File: config.mk
export PLATFORM = ihp-sg13g2
export DESIGN_NAME = retire_trace_monitor
export DESIGN_NICKNAME = d
export VERILOG_FILES = /design/src/rtl/retire_monitor_pkg.sv /design/src/rtl/retire_trace_monitor_fifo.sv /design/src/rtl/retire_trace_monitor.sv
export SDC_FILE = /design/constraint.sdc
export NUM_CORES = 1
export LEC_CHECK = 0
export ABC_AREA = 1
export BUFFER_PORTS_ARGS = -buffer_cell sg13g2_buf_1
export CAP_MARGIN = 20
export CORE_ASPECT_RATIO = 1.2
export CORE_UTILIZATION = 64
export CTS_BUF_LIST = sg13g2_buf_16
export DETAILED_ROUTE_END_ITERATION = 6
export PLACE_DENSITY = 0.84
export SETUP_SLACK_MARGIN = 0.2
export SLEW_MARGIN = 10
export SYNTH_ARGS = -nofsm -noshare
export SYNTH_HDL_FRONTEND = slang
export SYNTH_SLANG_ARGS = --single-unit
File: constraint.sdc
create_clock -name clock -period 4.4 [get_ports clock]
set_clock_uncertainty 0.05 [all_clocks]
set_input_delay 0.22 -clock clock [delete_from_list [all_inputs] [get_ports clock]]
set_output_delay 0.22 -clock clock [all_outputs]
set_load 0.005 [all_outputs]
File: src/rtl/retire_monitor_pkg.sv
// Shared constants, FSM encoding and retire-record helpers for the retire trace monitor.
package retire_monitor_pkg;

    localparam int unsigned ADDRESS_BITS_DEF = 20;
    localparam int unsigned DATA_WIDTH_DEF   = 32;
    localparam int unsigned RECORD_WIDTH     = ADDRESS_BITS_DEF + DATA_WIDTH_DEF;

    localparam logic [31:0] NOP_INSN_DEF = 32'h0000_0013;

    typedef enum logic [1:0] {
        ST_IDLE = 2'd0,
        ST_RUN  = 2'd1,
        ST_DONE = 2'd2
    } mon_state_t;

    typedef struct packed {
        logic [ADDRESS_BITS_DEF-1:0] pc;
        logic [DATA_WIDTH_DEF-1:0]   instruction;
    } trace_record_t;

    // Record layout is {pc, instruction} with the PC in the upper bits.
    function automatic logic [RECORD_WIDTH-1:0] pack_record(
        input logic [ADDRESS_BITS_DEF-1:0] pc,
        input logic [DATA_WIDTH_DEF-1:0]   instruction
    );
        trace_record_t rec;
        rec.pc          = pc;
        rec.instruction = instruction;
        return rec;
    endfunction

    function automatic trace_record_t unpack_record(input logic [RECORD_WIDTH-1:0] bits);
        return trace_record_t'(bits);
    endfunction

endpackage

File: src/rtl/retire_trace_monitor_fifo.sv
// Synchronous FIFO with a registered head word; a push into an empty FIFO is visible the next cycle.
module trace_fifo #(
    parameter int unsigned WIDTH = 52,
    parameter int unsigned DEPTH = 8,
    localparam int unsigned CNT_W = $clog2(DEPTH + 1)
) (
    input  logic             clock,
    input  logic             reset,
    input  logic             push,
    input  logic             pop,
    input  logic [WIDTH-1:0] din,
    output logic [WIDTH-1:0] dout,
    output logic             valid,
    output logic             full_c,
    output logic             empty_c,
    output logic [CNT_W-1:0] count
);

    localparam int unsigned PTR_W = $clog2(DEPTH);

    logic [WIDTH-1:0] mem [DEPTH];
    logic [PTR_W-1:0] wr_ptr;
    logic [PTR_W-1:0] rd_ptr;
    logic [PTR_W-1:0] rd_next_c;
    logic             do_push_c;
    logic             do_pop_c;
    logic [CNT_W-1:0] kept_c;
    logic [CNT_W-1:0] count_next_c;

    // A full FIFO still accepts a push when the head is popped in the same cycle.
    always_comb begin
        full_c       = (count == CNT_W'(DEPTH));
        empty_c      = (count == '0);
        do_pop_c     = pop && !empty_c;
        do_push_c    = push && (!full_c || do_pop_c);
        kept_c       = count - CNT_W'(do_pop_c);
        count_next_c = kept_c + CNT_W'(do_push_c);
        rd_next_c    = rd_ptr + PTR_W'(do_pop_c);
    end

    always_ff @(posedge clock) begin
        if (do_push_c) begin
            mem[wr_ptr] <= din;
        end
    end

    // Head word bypasses storage when the incoming record becomes the only entry.
    always_ff @(posedge clock) begin
        if (reset) begin
            wr_ptr <= '0;
            rd_ptr <= '0;
            count  <= '0;
            valid  <= 1'b0;
            dout   <= '0;
        end else begin
            if (do_push_c) begin
                wr_ptr <= wr_ptr + PTR_W'(1);
            end
            rd_ptr <= rd_next_c;
            count  <= count_next_c;
            valid  <= (count_next_c != '0);
            if (count_next_c != '0) begin
                dout <= (kept_c == '0) ? din : mem[rd_next_c];
            end
        end
    end

endmodule

File: src/rtl/retire_trace_monitor.sv
// Shadows the core's ID/EX, EX/MEM and MEM/WB stages to rebuild the retire stream,
// counts run statistics and queues retire records for a trace consumer.
module retire_trace_monitor
    import retire_monitor_pkg::*;
#(
    parameter int unsigned ADDRESS_BITS = ADDRESS_BITS_DEF,
    parameter int unsigned DATA_WIDTH   = DATA_WIDTH_DEF,
    parameter int unsigned FIFO_DEPTH   = 8,
    parameter logic [DATA_WIDTH-1:0] NOP_INSN = DATA_WIDTH'(NOP_INSN_DEF)
) (
    input  logic                    clock,
    input  logic                    reset,
    input  logic                    start,
    input  logic [ADDRESS_BITS-1:0] end_pc,
    input  logic [DATA_WIDTH-1:0]   ifid_instruction,
    input  logic [ADDRESS_BITS-1:0] ifid_pc,
    input  logic                    ifid_valid,
    input  logic                    stall,
    input  logic                    flush,
    output logic                    trace_valid,
    input  logic                    trace_ready,
    output logic [ADDRESS_BITS-1:0] trace_pc,
    output logic [DATA_WIDTH-1:0]   trace_instruction,
    output logic [31:0]             cycle_count,
    output logic [31:0]             instret_count,
    output logic [31:0]             bubble_count,
    output logic [15:0]             drop_count,
    output logic                    done
);

    localparam int unsigned REC_W      = ADDRESS_BITS + DATA_WIDTH;
    localparam int unsigned FIFO_CNT_W = $clog2(FIFO_DEPTH + 1);

    logic [DATA_WIDTH-1:0]   idex_insn,  exmem_insn,  memwb_insn;
    logic [ADDRESS_BITS-1:0] idex_pc,    exmem_pc,    memwb_pc;
    logic                    idex_valid, exmem_valid, memwb_valid;

    mon_state_t state;

    logic                  push_c;
    logic                  pop_c;
    logic                  drop_c;
    logic                  fifo_full_c;
    logic                  fifo_empty_c;
    logic [REC_W-1:0]      fifo_dout;
    logic [FIFO_CNT_W-1:0] fifo_count_unused;

    // Shadow pipeline: runs in every state, mirrors the core's bubble injection.
    always_ff @(posedge clock) begin
        if (reset) begin
            idex_insn   <= NOP_INSN;
            idex_pc     <= '0;
            idex_valid  <= 1'b0;
            exmem_insn  <= NOP_INSN;
            exmem_pc    <= '0;
            exmem_valid <= 1'b0;
            memwb_insn  <= NOP_INSN;
            memwb_pc    <= '0;
            memwb_valid <= 1'b0;
        end else begin
            if (stall || flush) begin
                idex_insn  <= NOP_INSN;
                idex_pc    <= '0;
                idex_valid <= 1'b0;
            end else begin
                idex_insn  <= ifid_instruction;
                idex_pc    <= ifid_pc;
                idex_valid <= ifid_valid;
            end
            if (flush) begin
                exmem_insn  <= NOP_INSN;
                exmem_pc    <= '0;
                exmem_valid <= 1'b0;
            end else begin
                exmem_insn  <= idex_insn;
                exmem_pc    <= idex_pc;
                exmem_valid <= idex_valid;
            end
            memwb_insn  <= exmem_insn;
            memwb_pc    <= exmem_pc;
            memwb_valid <= exmem_valid;
        end
    end

    always_comb begin
        push_c = (state == ST_RUN) && memwb_valid;
        pop_c  = trace_ready && !fifo_empty_c;
        drop_c = push_c && fifo_full_c && !pop_c;
    end

    // Run FSM and statistics; the end-PC record is still counted and pushed on the final edge.
    always_ff @(posedge clock) begin
        if (reset) begin
            state         <= ST_IDLE;
            cycle_count   <= '0;
            instret_count <= '0;
            bubble_count  <= '0;
            drop_count    <= '0;
            done          <= 1'b0;
        end else begin
            case (state)
                ST_IDLE: begin
                    if (start) begin
                        state <= ST_RUN;
                    end
                end
                ST_RUN: begin
                    cycle_count <= cycle_count + 32'd1;
                    if (memwb_valid) begin
                        instret_count <= instret_count + 32'd1;
                        if (memwb_pc == end_pc) begin
                            state <= ST_DONE;
                            done  <= 1'b1;
                        end
                    end else begin
                        bubble_count <= bubble_count + 32'd1;
                    end
                    if (drop_c && (drop_count != 16'hFFFF)) begin
                        drop_count <= drop_count + 16'd1;
                    end
                end
                ST_DONE: begin
                    done <= 1'b1;
                end
                default: begin
                    state <= ST_IDLE;
                end
            endcase
        end
    end

    trace_fifo #(
        .WIDTH (REC_W),
        .DEPTH (FIFO_DEPTH)
    ) u_fifo (
        .clock   (clock),
        .reset   (reset),
        .push    (push_c),
        .pop     (pop_c),
        .din     ({memwb_pc, memwb_insn}),
        .dout    (fifo_dout),
        .valid   (trace_valid),
        .full_c  (fifo_full_c),
        .empty_c (fifo_empty_c),
        .count   (fifo_count_unused)
    );

    assign trace_pc          = fifo_dout[DATA_WIDTH +: ADDRESS_BITS];
    assign trace_instruction = fifo_dout[DATA_WIDTH-1:0];

endmodule
== Word-level counts from Yosys, hierarchy flattened ==
Memory sizes are Yosys's and may differ from the RTL's.
Cells that the tools add are included.

* Add/sub/neg operators: 8
* Equality and inequality tests: 8
* Mux-type cells: 10
* Bitwise operators: 2
* Reduce and logical (&&, ||, !) cells: 24

{| class="wikitable"
|+ Operator list
! kind !! count
|-
| adder 32 x 1 -> 32 bit (second input constant) || 3
|-
| 2-to-1 mux 52 bit || 1
|-
| equality test 20 bit || 1
|-
| adder 16 x 1 -> 16 bit (second input constant) || 1
|-
| != test 16 bit (second input constant) || 1
|-
| zero test 4 bit || 2
|-
| logical AND 1 bit || 7
|-
| 2-to-1 mux 2 bit || 3
|-
| one-hot mux 2 bit (3 select lines) || 1
|-
| AND reduction 2 bit || 3
|-
| adder 4 x 1 -> 4 bit || 1
|-
| equality test 4 bit (second input constant) || 1
|-
| 2-to-1 mux 1 bit || 4
|-
| != test 2 bit (second input constant) || 2
|-
| AND reduction 4 bit || 1
|-
| nonzero test 4 bit || 1
|-
| OR reduction 2 bit || 2
|-
| subtractor 4 x 1 -> 4 bit || 1
|-
| adder 3 x 1 -> 3 bit || 1
|-
| adder 3 x 1 -> 3 bit (second input constant) || 1
|-
| zero test 1 bit || 3
|-
| AND reduction 3 bit || 1
|-
| equality test 2 x 1 -> 1 bit (second input constant) || 1
|-
| equality test 2 bit (second input constant) || 1
|-
| other kinds (6) || 8
|}

* Register bits after elaboration: 337
* RAM bits: 416
* Bits of input ports: 79
* Output and inout port bits: 166
* Logic and storage cells: 73
* Memories: 1

{| class="wikitable"
|+ Memories
! name !! words !! width !! rd ports !! clocked after memory_dff !! wr ports !! line !! text
|-
| u_fifo.mem || 8 || 52 || 1 || 0 || 1 || retire_trace_monitor_fifo.sv:21 || <nowiki>logic [WIDTH-1:0] mem [DEPTH];</nowiki>
|}

== Logic depth before layout (Yosys ltp) ==
Gate-level depths: netlist of the first run.

* Depth in word-level cells: 8
* Depth in mapped cells: 25
* Depth with buffers taken out: 23

== Cells and area by module ==
Synthesis of the first run repeated with hierarchy kept, for this count alone.

* Cell total of the unflattened synthesis: 3862
* Area, all modules: 63950.3 µm²

{| class="wikitable"
|+ By module, submodules not included
! module !! instances !! cells each !! area an instance (µm²) !! sequential area each (µm²)
|-
| trace_fifo || 1 || 2863 || 44353.0 || 23465.6
|-
| retire_trace_monitor || 1 || 999 || 19597.3 || 13422.9
|}

== Least setup slack after synthesis of the first run ==
No wires, ideal clock.

* Kind: reg2reg
* Start point: reg state[0]
* End point: reg cycle_count[24]
* Setup time: 0.124 ns
* Data arrival time: 2.119 ns
* Required time: 4.226 ns
* Setup slack: 2.108 ns
* Cell stages (with the launch flop): 22
* Buffers on the path: 1
* Clock period less this slack: 2.292 ns
* Cells stage by stage: dfrbpq_1 -> buf_16 -> nand2_2 -> nor2_1 -> nand2_1 -> nor2b_1 -> nand2_2 -> nor4_2 -> nand2_2 -> nor3_2 -> nand3_1 -> nor2_1 -> nand2_1 -> nor2b_1 -> nand2_1 -> nor2b_2 -> nand2_1 -> nor3_1 -> nand2_1 -> nor3_1 -> xnor2_1 -> nor2_1

{| class="wikitable"
|+ RTL lines
! element !! line !! text
|-
| from (decl) || retire_trace_monitor.sv:38 || <nowiki>mon_state_t state;</nowiki>
|-
| from (signal assigned) || retire_trace_monitor.sv:94 || <nowiki>state <= ST_IDLE;</nowiki>
|-
| from (signal assigned) || retire_trace_monitor.sv:104 || <nowiki>state <= ST_RUN;</nowiki>
|-
| from (signal assigned) || retire_trace_monitor.sv:112 || <nowiki>state <= ST_DONE;</nowiki>
|-
| to (signal assigned) || retire_trace_monitor.sv:108 || <nowiki>cycle_count <= cycle_count + 32'd1;</nowiki>
|-
| to (decl) || retire_trace_monitor.sv:24 || <nowiki>output logic [31:0] cycle_count,</nowiki>
|}

== Final worst setup path of the first run ==
* Start point: reg u_fifo.count[1]
* End point: reg u_fifo.dout[28]

* Word-level cells in the longest chain between the ends: 8
* Elaborated cells on any way between the ends: 15
* Those cells by class: add/sub: 3; eq/ne: 1; mux: 1; reduce/logical: 9; memory: 1

{| class="wikitable"
|+ Ends and longest elaborated chain
! element !! line !! text
|-
| from (decl) || retire_trace_monitor_fifo.sv:16 || <nowiki>output logic [CNT_W-1:0] count</nowiki>
|-
| from (signal assigned) || retire_trace_monitor_fifo.sv:60 || <nowiki>count <= count_next_c;</nowiki>
|-
| parallel branches: the longest is 8 deep, another holds subtractor 4 x 1 -> 4 bit || -- ||
|-
| to (signal assigned) || retire_trace_monitor_fifo.sv:63 || <nowiki>dout <= (kept_c == '0) ? din : mem[rd_next_c];</nowiki>
|-
| to (decl) || retire_trace_monitor_fifo.sv:12 || <nowiki>output logic [WIDTH-1:0] dout,</nowiki>
|}

Several ways; the timed one is not identified.
A chain may end at the register's enable or synchronous reset.

==> run metrics, run 1 <==
status finished, violations left; failing checks fanout limit; port bufs 244; drc violations 0; area share of the largest cell type after synthesis 61.4%; routed vias 26900; count of different cell masters after synthesis 36; All-Layer GR Usage 12.9%; Metal4 wire length 4900 um; setup TNS 0 ns; fin nets 4791; chip width 315 um; initial antenna violation count 0; hold slack 0.0830 ns; Sink Count 753; vias in the first global route 26800; Ant. Diodes 0; ANT nets after route 0; highest ir drop seen on vdd 21.3 mV; Metal3 routed WL 48800 um; Congestion Overflow GR 0; crit path setup slack, layout 1.23 ns; CP Data Required Time 4.54 ns; Slew headroom 84.8%; largest net degree at the start of global routing 17; first-pass GRT wire length 182000 um; Core Region 92900 um^2; minimum clock period 3.17 ns; share of cells above drive strength 1 2.99%; arrival time worst endpoint 3.31 ns; Final period util 72.1%; register bit total from synthesis 753; Setup Buffers After CTS 0; Worst setup SP type flop; CP Class reg2reg; pins over their fanout limit 1; Place WS 1.32 ns; TritonCTS clock tree built; area leader, netlist dfrbpq_1; Clock Tree Buf Depth 3; RSZ-0062 raised after global routing false; syn_area_per_cell 17.3 um^2; Clock transition at path regs 0.02 ns; wire per inst 24.7 um; crit end category flop; synthesized instance count 3483; Metal3 GRT Util 19.5%; leakage 1670 nW; initial drt markers 1511; Final Wtd Congestion 0.552; Initial Util 64.7%; clock latency on the worst-skew pair 0.33 ns; Max Cap Viol 0; Hold Path Class in2reg; yosys warns 1; register area share after synthesis 61.4%; peak fanout along the critical path 8; Setup-failing EPs final 0; actual slew at the worst max-slew pin 0.382 ns; Max Slew Vio Count 0; fmax 315 MHz; Metal2 wire length 62700 um; CTS Buf Count 112; tap cell count 0; 1st-pass router iterations 5; Global Route Metal4 Usage 0.286%; clock root buffer buf_16; Area Growth Syn to Fin 22.8%; count of final hold-check violations 0; Die ar. 117000 um^2; DP HPWL 84600 um; die height 371 um; Power Dens Cells 235 nW/um^2; Row Count 88; I/O pins 245; via/cell ratio 5.70; count leader, synth dfrbpq_1; top post-synthesis cells by count dfrbpq_1, o21ai_1, nand2_1; top cells by area, synth dfrbpq_1, o21ai_1, nand2_1; H-Tree Level Count 4; Post-synth top flop dfrbpq_1; synthesized area 60100 um^2; GR peak layer Metal2; final wirelength 116000 um; grt Metal2 use 33.1%
critical path, cell delays in order, from the launching register on:
cell and delay [ns]:
dfrbpq_1 0.19, nor3_1 0.23, a21oi_1 0.19, inv_1 0.07, nor2_1 0.06, inv_1 0.04, nor2_1 0.04, or2_1 0.11
nand2_1 0.06, buf_1 0.18, buf_1 0.20, buf_1 0.18, buf_1 0.20, buf_1 0.23, buf_1 0.24, buf_1 0.22
mux2_1 0.15, a21oi_1 0.06, a21oi_1 0.09, o21ai_1 0.07, a221oi_1 0.15
cell families after synthesis:
logic type,count (synthesis),share of synthesized area (%)
multiplexers,52,1.57
other,1,0.0121
buffers and inverters,473,5.15
flip-flops,753,61.4
AO/OA/AOI/OAI,815,12.8
AND/OR/NAND/NOR,1364,18.5
XOR/XNOR,25,0.604
cell type report:
class | count | area, um^2
flip-flops and latches | 753 | 36900
multi-input cells | 2256 | 20100
fillers | 3540 | 19100
tie cells | 753 | 5460
clock buffers | 114 | 5170
repair buffers | 621 | 5000
inverters | 215 | 1180
clock inverters | 1 | 5.44
layout by cell type (no fill, tap or decap), drive strengths merged, types with 54 or more instances in the layout:
| cell type | synthesis | layout |
|---|---|---|
| dfrbpq | 753 | 753 |
| tiehi | 1 | 753 |
| buf | 258 | 681 |
| o21ai | 529 | 529 |
| nand2 | 426 | 426 |
| nor2 | 358 | 358 |
| a21oi | 229 | 229 |
| inv | 215 | 216 |
| nor3 | 172 | 172 |
| nor2b | 171 | 171 |
| nand2b | 116 | 116 |
| nand3 | 69 | 69 |
| dlygate4sd3 | 0 | 54 |
through the flow:
step / instance area [um^2] / cells / power (W) / util (%)
after floorplan: 65600 / 4235 / 0.0109 / -
after global placement: 67800 / 4544 / 0.0116 / 72.9
after detailed placement: 67800 / 4544 / 0.0116 / 72.9
after CTS: 73800 / 4713 / 0.0173 / 79.5
after global routing: 73800 / 4713 / 0.0178 / 79.5
final: 73800 / 4713 / 0.0173 / 79.5
registers in the layout (all words and copies together), names as in the netlist, 3 cells and up:
name           flops
u_fifo.count       4
drop_count        16
u_fifo.rd_ptr      3
u_fifo.mem       416
idex_pc           20
bubble_count      32
exmem_insn        32
exmem_pc          20
memwb_insn        32
u_fifo.dout       52
memwb_pc          20
cycle_count       32
instret_count     32
u_fifo.wr_ptr      3
idex_insn         32
timing repair:
action	4_1_cts	5_1_grt
hold buffers	54	0
endpoints found under the hold margin	54	0
resized for setup	0	0
final timing paths:
kind                           to  depth (start not counted)             from  slack [ns]
setup / recovery  u_fifo.dout[28]                         20  u_fifo.count[1]        1.23
hold / removal       idex_insn[1]                          3            stall        0.08
setup reg to reg  u_fifo.dout[28]                         20  u_fifo.count[1]        1.23
hold reg to reg     memwb_insn[5]                          1    exmem_insn[5]        0.20
power breakdown:
part / internal [W] / switching [W]
sequential: 0.00956 / 0.0000610
combinational: 0.000585 / 0.00144
clock: 0.00376 / 0.00194
total: 0.0139 / 0.00344
routing by layer:
layer   vias up  share of wire [%]
Metal5        -              0.030
Metal4        6                4.2
Metal3      862                 42
Metal2    12200                 54
Metal1    13800                  -
(Power assumes the default switching activity.)
==> inputs of run 2 (changes only) <==
--- a/config.mk
+++ b/config.mk
@@ -9,10 +9,10 @@
 export BUFFER_PORTS_ARGS = -buffer_cell sg13g2_buf_1
 export CAP_MARGIN = 20
 export CORE_ASPECT_RATIO = 1.2
-export CORE_UTILIZATION = 64
+export CORE_UTILIZATION = 53
 export CTS_BUF_LIST = sg13g2_buf_16
 export DETAILED_ROUTE_END_ITERATION = 6
-export PLACE_DENSITY = 0.84
+export PLACE_DENSITY = 0.73
 export SETUP_SLACK_MARGIN = 0.2
 export SLEW_MARGIN = 10
 export SYNTH_ARGS = -nofsm -noshare
==> constraint.sdc (replaced) <==
create_clock -name clock -period 2.8 [get_ports clock]
set_clock_uncertainty 0.05 [all_clocks]
set_input_delay 0.14 -clock clock [delete_from_list [all_inputs] [get_ports clock]]
set_output_delay 0.14 -clock clock [all_outputs]
set_load 0.005 [all_outputs]
==> run metrics, run 2 (synthesized netlist as in run 1, its figures left out) <==
Sink Count 753 (unchanged); final non-filler cell total 4795 (was 4713); TritonCTS clock tree built (unchanged); Final period util 93.9% (was 72.1%); count of final hold-check violations 0 (unchanged); vias in the first global route 26200 (was 26800); Clock transition at path regs 0.02 ns (about the same); initial drt markers 1476 (was 1511); status finished, violations left (unchanged); final wirelength 112000 um (was 116000 um); Max Slew Vio Count 0 (unchanged); Max Cap Viol 0 (unchanged); top flop regs u_fifo.mem (416), u_fifo.dout (52) (unchanged); CTS Buf Count 112 (unchanged); crit end category flop (unchanged); CP Class reg2reg (unchanged); largest net degree at the start of global routing 17 (unchanged); fmax 380 MHz (was 315 MHz); drc violations 0 (unchanged); via/cell ratio 5.42 (was 5.70); leakage 2790 nW (was 1670 nW); Final Wtd Congestion 0.543 (was 0.552); Die ar. 138000 um^2 (was 117000 um^2); initial antenna violation count 0 (unchanged); die height 404 um (was 371 um); first-pass GRT wire length 176000 um (was 182000 um); clock root buffer buf_16 (unchanged); Area Growth Syn to Fin 24.4% (was 22.8%); final core occ 66.4% (was 79.5%); Clock Tree Buf Depth 3 (unchanged); minimum clock period 2.63 ns (was 3.17 ns); Tot Pwr 0.0275 W (was 0.0173 W); setup TNS 0 ns (unchanged); clock latency on the worst-skew pair 0.35 ns (was 0.33 ns); wire per inst 23.4 um (was 24.7 um); chip width 342 um (was 315 um); H-Tree Level Count 4 (unchanged); Largest register FFs 416 (unchanged); ANT nets after route 0 (unchanged); routed vias 26000 (was 26900); commonest non-fill, non-tap cells in the layout tiehi, dfrbpq_1, buf_1, o21ai_1, nand2_1 (was dfrbpq_1, tiehi, buf_1, o21ai_1, nand2_1); arrival time worst endpoint 2.80 ns (was 3.31 ns); RSZ-0062 raised after global routing true (was false); Hold Path Class in2reg (unchanged); CP Data Required Time 2.97 ns (was 4.54 ns); fin nets 4873 (was 4791); I/O pins 245 (unchanged); Row Count 97 (was 88); failing checks fanout limit (unchanged); Worst setup SP type flop (unchanged); highest ir drop seen on vdd 13.3 mV (was 21.3 mV); Power Dens Cells 368 nW/um^2 (was 235 nW/um^2); pins over their fanout limit 1 (unchanged); Ant. Diodes 0 (unchanged); share of cells above drive strength 1 4.17% (was 2.99%); Placed Cells 4594 (was 4544); largest reg by FF count u_fifo.mem (unchanged); peak fanout along the critical path 6 (was 8); 1st-pass router iterations 7 (was 5); port bufs 244 (unchanged); All-Layer GR Usage 10.5% (was 12.9%); Initial Util 53.4% (was 64.7%); Setup-failing EPs final 0 (unchanged); most common cell after layout, fill and taps aside tiehi; DP HPWL 84900 um (was 84600 um); Core Region 113000 um^2 (was 92900 um^2); Congestion Overflow GR 0 (unchanged); actual slew at the worst max-slew pin 0.604 ns (was 0.382 ns); tap cell count 0 (unchanged); Slew headroom 75.9% (was 84.8%)
[run 2: power by group]
group	internal [W]	switching (W)
clock	0.00591	0.00305
combinational	0.00117	0.00229
sequential	0.0150	0.0000942
total	0.0221	0.00544
[run 2: final cells by class]
type | instances | area [um^2]
Fill cell | 5412 | 37900
Multi-Input combinational cell | 2256 | 20200
Sequential cell | 753 | 36900
Clock inverter | 1 | 5.44
Clock buffer | 114 | 5170
Timing Repair Buffer | 703 | 5830
Tie cell | 753 | 5460
Inverter | 215 | 1180
[run 2: layer usage]
layer   wire, um  vias up  GRT usage, %
Metal2     60400    11400          25.7
Metal4      2790       10        0.0812
Metal1         -    14000             -
Metal5        65        -             0
Metal3     48700      509          16.8
[run 2: metrics by stage]
stage / hold slack (ns) / instance area (um^2) / setup WS, ns
after global placement: 0.197 / 68300 / 0.325
after global routing: 0.00946 / 74800 / 0.00348
final: 0.0640 / 74800 / 0.170
after floorplan: 0.180 / 65600 / 0.508
after detailed placement: 0.198 / 68300 / 0.224
after CTS: 0.00410 / 74500 / 0.219
[run 2: worst max-delay path, cell delays in order (launching register included)]
cell	delay, ns
dfrbpq_2	0.19
inv_4	0.03
nand3_1	0.08
buf_4	0.10
nor3_2	0.14
nand4_1	0.14
buf_2	0.11
nor3_2	0.13
nand4_1	0.21
nor3_2	0.17
nand4_1	0.22
nor3_2	0.19
nand4_1	0.23
nor3_2	0.23
nand3_1	0.16
nand2b_2	0.05
nor2b_2	0.09
[run 2: repair_timing]
item                                    4_1_cts  5_1_grt
hold endpoints to repair                     57        0
resized for setup                             0       22
hold buffers                                 58        0
endpoints found under the setup margin        2       48
setup buffers                                 1       27
pin swaps                                     1       16
[run 2: path summary, 6_finish.rpt]
| kind | endpoint | depth (start not counted) | slack, ns | start |
|---|---|---|---|---|
| hold reg to reg | exmem_pc[16] | 1 | 0.20 | idex_pc[16] |
| setup reg to reg | bubble_count[31] | 16 | 0.17 | state[1] |
| setup / recovery | bubble_count[31] | 16 | 0.17 | state[1] |
| hold / removal | instret_count[1] | 2 | 0.06 | reset |
